===== src/rtl/clz_denorm.sv =====
// clz_denorm: undoes the leading-zero normalize step. The normalized
// mantissa is shifted right by the LZD count, one barrel stage per clock.
// Stage k handles the count bit of weight 2^k.
// Optional feature: define CLZ_DENORM_STICKY_EN to add the `sticky` output.
// `sticky` is the OR of all bits shifted out past the LSB.
module clz_denorm #(
    parameter int WIDTH = 8,
    localparam int CW = $clog2(WIDTH)
) (
    input  logic             clk,
    input  logic             rst,
    input  logic             in_valid,
    output logic             in_ready,
    input  logic [0:WIDTH-1] in_data,
    input  logic             in_v,
    input  logic [0:CW-1]    in_cnt,
    output logic             out_valid,
    input  logic             out_ready,
`ifdef CLZ_DENORM_STICKY_EN
    output logic             sticky,
`endif
    output logic [0:WIDTH-1] out_data
);

    typedef enum logic [1:0] {IDLE, SHIFT, DONE} state_t;

    state_t           r_state;
    logic [0:WIDTH-1] r_sh;    // working shift register
    logic [0:CW-1]    r_cnt;   // latched shift amount, index 0 = MSB
    logic [CW-1:0]    r_k;     // stage counter
    logic [0:WIDTH-1] r_out;   // result, updated only on entry to DONE
    logic [0:WIDTH-1] w_shifted;
    logic             w_last;
`ifdef CLZ_DENORM_STICKY_EN
    logic             r_stk;
    logic             w_lost;
`endif

    assign in_ready  = (r_state == IDLE);
    assign out_valid = (r_state == DONE);
    assign out_data  = r_out;
    assign w_last    = (r_k == CW'(CW - 1));
`ifdef CLZ_DENORM_STICKY_EN
    assign sticky    = r_stk;
`endif

    // One barrel stage: shift by 2^k when count bit of weight 2^k is set.
    // The mux selects on the stage counter, so every shift distance is a constant.
    always_comb begin
        w_shifted = r_sh;
`ifdef CLZ_DENORM_STICKY_EN
        w_lost    = 1'b0;
`endif
        for (int s = 0; s < CW; s++) begin
            if (r_k == CW'(s) && r_cnt[CW-1-s]) begin
                w_shifted = r_sh >> (2**s);
`ifdef CLZ_DENORM_STICKY_EN
                // The low 2^s bits fall off the end; moving them to the top isolates them.
                w_lost    = |(r_sh << (WIDTH - 2**s));
`endif
            end
        end
    end

    // Control FSM and datapath registers.
    always_ff @(posedge clk) begin
        if (rst) begin
            r_state <= IDLE;
            r_sh    <= '0;
            r_cnt   <= '0;
            r_k     <= '0;
            r_out   <= '0;
`ifdef CLZ_DENORM_STICKY_EN
            r_stk   <= 1'b0;
`endif
        end else begin
            case (r_state)
                IDLE: begin
                    if (in_valid) begin
`ifdef CLZ_DENORM_STICKY_EN
                        r_stk <= 1'b0;
`endif
                        if (in_v) begin
                            r_sh    <= in_data;
                            r_cnt   <= in_cnt;
                            r_k     <= '0;
                            r_state <= SHIFT;
                        end else begin
                            // An all-zero source word skips the shifter entirely.
                            r_out   <= '0;
                            r_state <= DONE;
                        end
                    end
                end
                SHIFT: begin
                    r_sh <= w_shifted;
                    r_k  <= r_k + 1'b1;
`ifdef CLZ_DENORM_STICKY_EN
                    r_stk <= r_stk | w_lost;
`endif
                    if (w_last) begin
                        r_out   <= w_shifted;
                        r_state <= DONE;
                    end
                end
                DONE: begin
                    if (out_ready) r_state <= IDLE;
                end
                default: r_state <= IDLE;
            endcase
        end
    end

endmodule


===== config.mk =====
export PLATFORM = ihp-sg13g2
export DESIGN_NAME = clz_denorm
export DESIGN_NICKNAME = d
export VERILOG_FILES = /design/src/rtl/clz_denorm.sv
export SDC_FILE = /design/constraint.sdc
export NUM_CORES = 1
export LEC_CHECK = 0
export ABC_AREA = 1
export ABC_CLOCK_PERIOD_IN_PS = 1700
export BUFFER_PORTS_ARGS = -buffer_cell sg13g2_buf_2
export CAP_MARGIN = 25
export CORE_MARGIN = 20
export CORE_UTILIZATION = 55
export CTS_CLUSTER_SIZE = 4
export DETAILED_ROUTE_END_ITERATION = 8
export MAX_ROUTING_LAYER = Metal4
export PLACE_DENSITY_LB_ADDON = 0.1
export SETUP_SLACK_MARGIN = 0.5
export SLEW_MARGIN = 30
export SYNTH_ARGS = -nofsm -noshare
export SYNTH_HDL_FRONTEND = slang
export SYNTH_SLANG_ARGS = --single-unit

===== constraint.sdc =====
create_clock -name clk -period 1.7 [get_ports clk]
set_input_delay 0.085 -clock clk [delete_from_list [all_inputs] [get_ports clk]]
set_output_delay 0.085 -clock clk [all_outputs]
set_load 0.01 [all_outputs]

==> qor.yml, run 1 <==
fin_skew_ns: 0.00527
cp.required_ns: 1.79
avgSynthCellArea_um2: 14.6
cts_made_buffers: 5
dr.pass1.iters: 4
drv_fanout: 0
antenna_found_initial: 0
clk_latency_ns: 0.20
num_io_pins: 26
grt_pass1_wl_um: 8030
drt_iter0_drc: 70
dieWidth_um: 109
hold_viol: 0
clockBufferDepth: 2
ys_seq_area_frac: 0.443
initial_core_util: 0.598
via_per_inst: 5.50
cp-end-kind: "flip-flop"
tapcell.inserted: 0
cts_tree: "built"
route.detailed.drc: 0
wl_per_cell_um: 20.4
critPathKind: "flip-flop to flip-flop"
cts_root_buf: "buf_2"
cts.sinks: 24
relSlewSlack: 0.900
cp_slowest_cell: "dfrbpq_1"
rsz0062_at_grt: "no"
numPortBuffers: 25
p_seq_frac: 0.686
fin_tns_setup_ns: 0
layout-drive-gt1-share: 0.294
period_minus_slack_ns: 1.10
gp_congestion: 0.617
std_cell_rows: 17
crit_chain: "inv_4 -> nor2_2 -> inv_2 -> buf_2 -> nor2b_2 -> and2_1 -> nand2b_1 -> a21oi_1"
swShare: 0.217
holdPathStages: 2
grt_pass1_vias: 1321
maxCapViolations: 0
netlist_instances: 182
period_share: 0.649
hold_start: "rst"
ys_ff_latch: 24
synth_warnings: 1
yosys.area.top_type: "dfrbpq_1"
antenna_left: 0
ys_types: 22
grt_usage: 0.0831
finalSetupViolCount: 0
ir_drop_mv: 8.55
fin_hold_ws_ns: 0.0304
clk_pin_slew_ns: 0.06
internal_power_uw: 983
p_leak_uw: 0.0985
hold_path.class: "input pin to flip-flop"
p_per_area_nw_per_um2: 406
slew_viol_final: 0
worst_r2r_path_depth: 8
cpPeakStageDelay_ns: 0.22
switchingPower_uw: 272
crit_fanout: 7
grt_max_degree: 9
r2r-end: "r_k[2]"
clockPowerShare: 0.135
start_kind: "flip-flop"
diodes: 0
fmax_mhz: 906
r2r-start: "r_state[0]"
tightest_slew_ns: 0.250
cts_setup_buffers: 0
synthTopCellsByArea: "dfrbpq_1, a21oi_1, o21ai_1, nor2_1, nand2_1"
die_area_um2: 12000
vias: 1310
area_growth_syn_to_layout_pct: 16.3
power.total_uw: 1250
arrival_ns: 1.19
holdPathEnd: "r_state[1]"
coreArea_um2: 4440
synth_top_area_frac: 0.443
wl_um: 4860
status: "finished, final reports clean"
combPwrFrac: 0.179
cts.htree.levels: 2
overflow: 0
dp_hpwl_um: 3930
die_h_um: 109
r2r_setup_slack_ns: 0.60
syn_area_um2: 2660
final_nets: 256
## worst max-delay path, delay by kind of cell (launching register included)
kind | cells | cell delay (ns)
DFF | 1 | 0.22
AOI/OAI and AO/OA | 1 | 0.06
buffers and inverters | 3 | 0.33
and+or+nand+nor | 4 | 0.39
## cell usage in the layout (no fill, tap or decap), types with 2 or more instances in the layout
| cell type | instances |
|---|---|
| nand3_1 | 9 |
| buf_2 | 32 |
| nor2b_1 | 4 |
| inv_2 | 2 |
| nand2_1 | 21 |
| nand2_2 | 10 |
| inv_4 | 3 |
| buf_1 | 5 |
| dfrbpq_1 | 24 |
| a21oi_2 | 7 |
| o21ai_1 | 18 |
| nor2_1 | 22 |
| tiehi | 24 |
| nand2b_1 | 7 |
| nor2b_2 | 4 |
| nor2_2 | 4 |
| nor3_2 | 6 |
| a21oi_1 | 23 |
| inv_1 | 10 |
## area by class of cell
class                           count  area, um2
Clock buffer                        5       45.4
Fill cell                         227       1350
Inverter                           16        120
Multi-Input combinational cell    137       1290
Sequential cell                    24       1180
Tie cell                           24        174
Timing Repair Buffer               32        281
## worst max-delay path by stage
stage / from / end / slack (ns) / cells past startpoint
finish: r_state[0] / r_k[2] / 0.60 / 8
global route: r_state[1] / out_data[3] / 0.50 / 9
floorplan: r_state[1] / out_data[4] / 0.83 / 9
detailed placement: r_state[0] / out_data[3] / 0.55 / 8
CTS: r_state[0] / out_data[3] / 0.53 / 8
global placement: r_state[0] / out_data[3] / 0.59 / 8
## what timing repair did
action,CTS,global route
hold buffers,0,0
setup endpoints to repair,0,10
gates resized for setup,0,2
## state kept, by name (all words and copies together) (netlist names)
register and count:
r_sh 8, r_k 3, r_cnt 3, r_state 2
out_data 8
## synthesized netlist by cell type
| library cell | n |
|---|---|
| nor2b_1 | 4 |
| buf_1 | 2 |
| nand2_1 | 21 |
| nand3_1 | 9 |
| inv_1 | 10 |
| nor3_2 | 6 |
| nand2_2 | 10 |
| nor2b_2 | 4 |
| dfrbpq_1 | 24 |
| nand2b_1 | 7 |
| tiehi | 1 |
| and2_1 | 1 |
| inv_2 | 2 |
| o21ai_1 | 18 |
| buf_8 | 2 |
| inv_4 | 3 |
| nor2_1 | 22 |
| a21oi_1 | 23 |
| nor2_2 | 4 |
| a21oi_2 | 7 |
| nand2b_2 | 1 |
| inv_8 | 1 |
## layer usage
metal	global-route usage	vias up	wire length, um
Metal5	-	-	0
Metal4	0.000397	0	148
Metal3	0.0872	41	2020
Metal2	0.160	565	2690
Metal1	-	704	-
## through the flow
step | util | setup WS, ns | cell area [um2] | std cells
6_report | 0.695 | 0.596 | 3090 | 238
5_1_grt | 0.695 | 0.503 | 3090 | 238
3_5_place_dp | 0.684 | 0.546 | 3040 | 233
4_1_cts | 0.694 | 0.528 | 3080 | 238
2_1_floorplan | - | 0.830 | 2820 | 205
3_3_place_gp | 0.684 | 0.589 | 3040 | 233
## kinds of logic (layout without fill, tap and decap cells)
group / Yosys count / count (layout) / synth area share
other: 1 / 24 / 0.00273
DFF: 24 / 24 / 0.443
and+or+nand+nor: 89 / 89 / 0.308
AOI/OAI and AO/OA: 48 / 48 / 0.178
buffers and inverters: 20 / 53 / 0.0683
## power by group through the flow
stage	clock network, uW	logic, uW	registers [uW]
floorplan	0	157	872
global placement	0	215	873
detailed placement	0	222	875
CTS	176	223	861
global route	195	251	864
finish	170	224	861
Note: power is estimated with default switching activity, not from simulation.
==> inputs of run 2 (changes only) <==
--- a/config.mk
+++ b/config.mk
@@ -6,7 +6,7 @@
 export NUM_CORES = 1
 export LEC_CHECK = 0
 export ABC_AREA = 1
-export ABC_CLOCK_PERIOD_IN_PS = 1700
+export ABC_CLOCK_PERIOD_IN_PS = 1100
 export BUFFER_PORTS_ARGS = -buffer_cell sg13g2_buf_2
 export CAP_MARGIN = 25
 export CORE_MARGIN = 20
==> constraint.sdc (replaced) <==
create_clock -name clk -period 1.1 [get_ports clk]
set_input_delay 0.055 -clock clk [delete_from_list [all_inputs] [get_ports clk]]
set_output_delay 0.055 -clock clk [all_outputs]
set_load 0.01 [all_outputs]
==> run 2 against run 1 <==
Effect of this change: largest power group unchanged; global-route usage increased by 0.67 points; final area increased by 16%; critical path depth unchanged; sequential share of layout area decreased by 5.0 points; clock power increased by 81%; non-clock buffer count increased by 38; hold slack improved by 0.0075 ns.
==> qor.yml, run 2 (synthesis gave the netlist of run 1 again) <==
status: "finished, final reports clean"
coreArea_um2: 4440  # unchanged
critPathKind: "flip-flop to flip-flop"
clk_latency_ns: 0.21  # about the same
fin_cells: 279  # +17%
p_leak_uw: 0.0796  # -19%
layout-drive-gt1-share: 0.391  # +0.0966
cp_slowest_cell: "dfrbpq_2"
slew_viol_final: 0  # unchanged
grt_pass1_vias: 1426  # +7.9%
dr.pass1.iters: 4  # unchanged
wl_per_cell_um: 20.4  # about the same
numPortBuffers: 25  # unchanged
dp_slack_ns: 0.123  # -0.423 ns
area_growth_syn_to_layout_pct: 35.0
fin_skew_ns: 0.00945  # +0.00418 ns
antenna_found_initial: 0  # unchanged
overflow: 0  # unchanged
fin_tns_setup_ns: 0  # unchanged
relSlewSlack: 0.932  # +0.0314
final_nets: 294  # +15%
path_common_cell: "inv_4"
tapcell.inserted: 0  # unchanged
drt_iter0_drc: 112  # +60%
cts.htree.levels: 2  # unchanged
fmax_mhz: 1010  # +12%
crit_fanout: 6  # -1
tightest_slew_ns: 0.172  # -0.0788 ns
rsz0062_at_grt: "yes"
crit_cells: 8  # unchanged
grt_pass1_wl_um: 8680  # +8.2%
route.detailed.drc: 0  # unchanged
num_io_pins: 26  # unchanged
ir_drop_mv: 4.83  # -44%
dieWidth_um: 109  # unchanged
cp-end-kind: "flip-flop"
vias: 1535  # +17%
cts.sinks: 24  # unchanged
initial_core_util: 0.598  # unchanged
hold_path.class: "input pin to flip-flop"
critPathTopFamily: "buffers and inverters"
hold_viol: 0  # unchanged
clockBufferDepth: 2  # unchanged
worst_r2r_path_depth: 8  # unchanged
cts_root_buf: "buf_2"
wl_um: 5690  # +17%
gp_congestion: 0.591  # -4.2%
p_per_area_nw_per_um2: 583  # +44%
fin_ws_ns: 0.113  # -0.483 ns
final_cell_mix: "buf_2, buf_1, tiehi, o21ai_1, dfrbpq_1"
maxCapViolations: 0  # unchanged
arrival_ns: 1.07  # -0.12 ns
start_kind: "flip-flop"
cp.required_ns: 1.19  # -0.60 ns
period_share: 0.897  # +0.247
die_area_um2: 12000  # unchanged
via_per_inst: 5.50  # about the same
die_h_um: 109  # unchanged
cpPeakStageDelay_ns: 0.22  # about the same
period_minus_slack_ns: 0.987  # -0.117 ns
finalSetupViolCount: 0  # unchanged
antenna_left: 0  # unchanged
drv_fanout: 0  # unchanged
diodes: 0  # unchanged
worst-path-buf-inv: 4  # +1
dp_hpwl_um: 3920  # -0.35%
final_common_cell: "buf_2"
clk_pin_slew_ns: 0.07  # about the same
grt_usage: 0.0898  # +0.00666
num-fill-cells: 179  # -21%
place_inst: 234  # +0.43%
cts_made_buffers: 5  # unchanged
grt_max_degree: 9  # unchanged
crit_chain: "inv_4 -> nor2_2 -> buf_2 -> inv_4 -> buf_8 -> nor3_2 -> nand2_2 -> a21oi_2"
fin_hold_ws_ns: 0.0379  # +0.00749 ns
holdPathStages: 3  # +1
cts_tree: "built"
std_cell_rows: 17  # unchanged
==> run 2: repair_timing <==
item / 4_1_cts / 5_1_grt
pin swaps: 10 / 15
hold endpoints to repair: 3 / 0
setup endpoints to repair: 26 / 30
hold buffers: 2 / 0
setup buffers: 20 / 15
resized for setup: 14 / 17
==> run 2: tightest hold or removal path, stage by stage <==
cell	delay (ns)
buf_2	0.07
a21oi_1	0.04
nor2b_1	0.06
==> run 2: where the power goes <==
part | total [uW] | internal [uW] | switching [uW]
logic | 452 | 203 | 249
registers | 1330 | 1290 | 44.8
clock network | 308 | 121 | 186
total | 2090 | 1610 | 480
==> run 2: per-stage QoR <==
step | utilization | total power [uW] | instance area (um2)
after floorplan | - | 1600 | 2850
after global placement | 0.695 | 1690 | 3090
after detailed placement | 0.695 | 1700 | 3090
after CTS | 0.766 | 2050 | 3400
after global routing | 0.808 | 2180 | 3590
final | 0.808 | 2090 | 3590
==> run 2: layout make-up <==
| type | instances | area, um2 | area share |
|---|---|---|---|
| clock buffer | 8 | 67.1 | 0.0187 |
| inverter | 16 | 131 | 0.0364 |
| multi-input combinational | 137 | 1380 | 0.385 |
| sequential | 24 | 1190 | 0.331 |
| tie | 24 | 174 | 0.0486 |
| timing repair buffer | 70 | 648 | 0.181 |
==> run 2: metal layers <==
metal | part of all wire | wire length, um | track usage | vias to the layer above
Metal1 | - | - | - | 783
Metal2 | 0.54 | 3050 | 0.176 | 696
Metal3 | 0.41 | 2350 | 0.0926 | 56
Metal4 | 0.051 | 291 | 0 | 0
Metal5 | 0 | 0 | - | -
==> run 2: path summary, 6_finish.rpt <==
kind         startpoint       end  slack [ns]
min                 rst   r_sh[4]        0.04
max reg2reg  r_state[0]   r_sh[6]        0.11
min reg2reg    r_cnt[2]  r_cnt[2]        0.33
max          r_state[0]   r_sh[6]        0.11
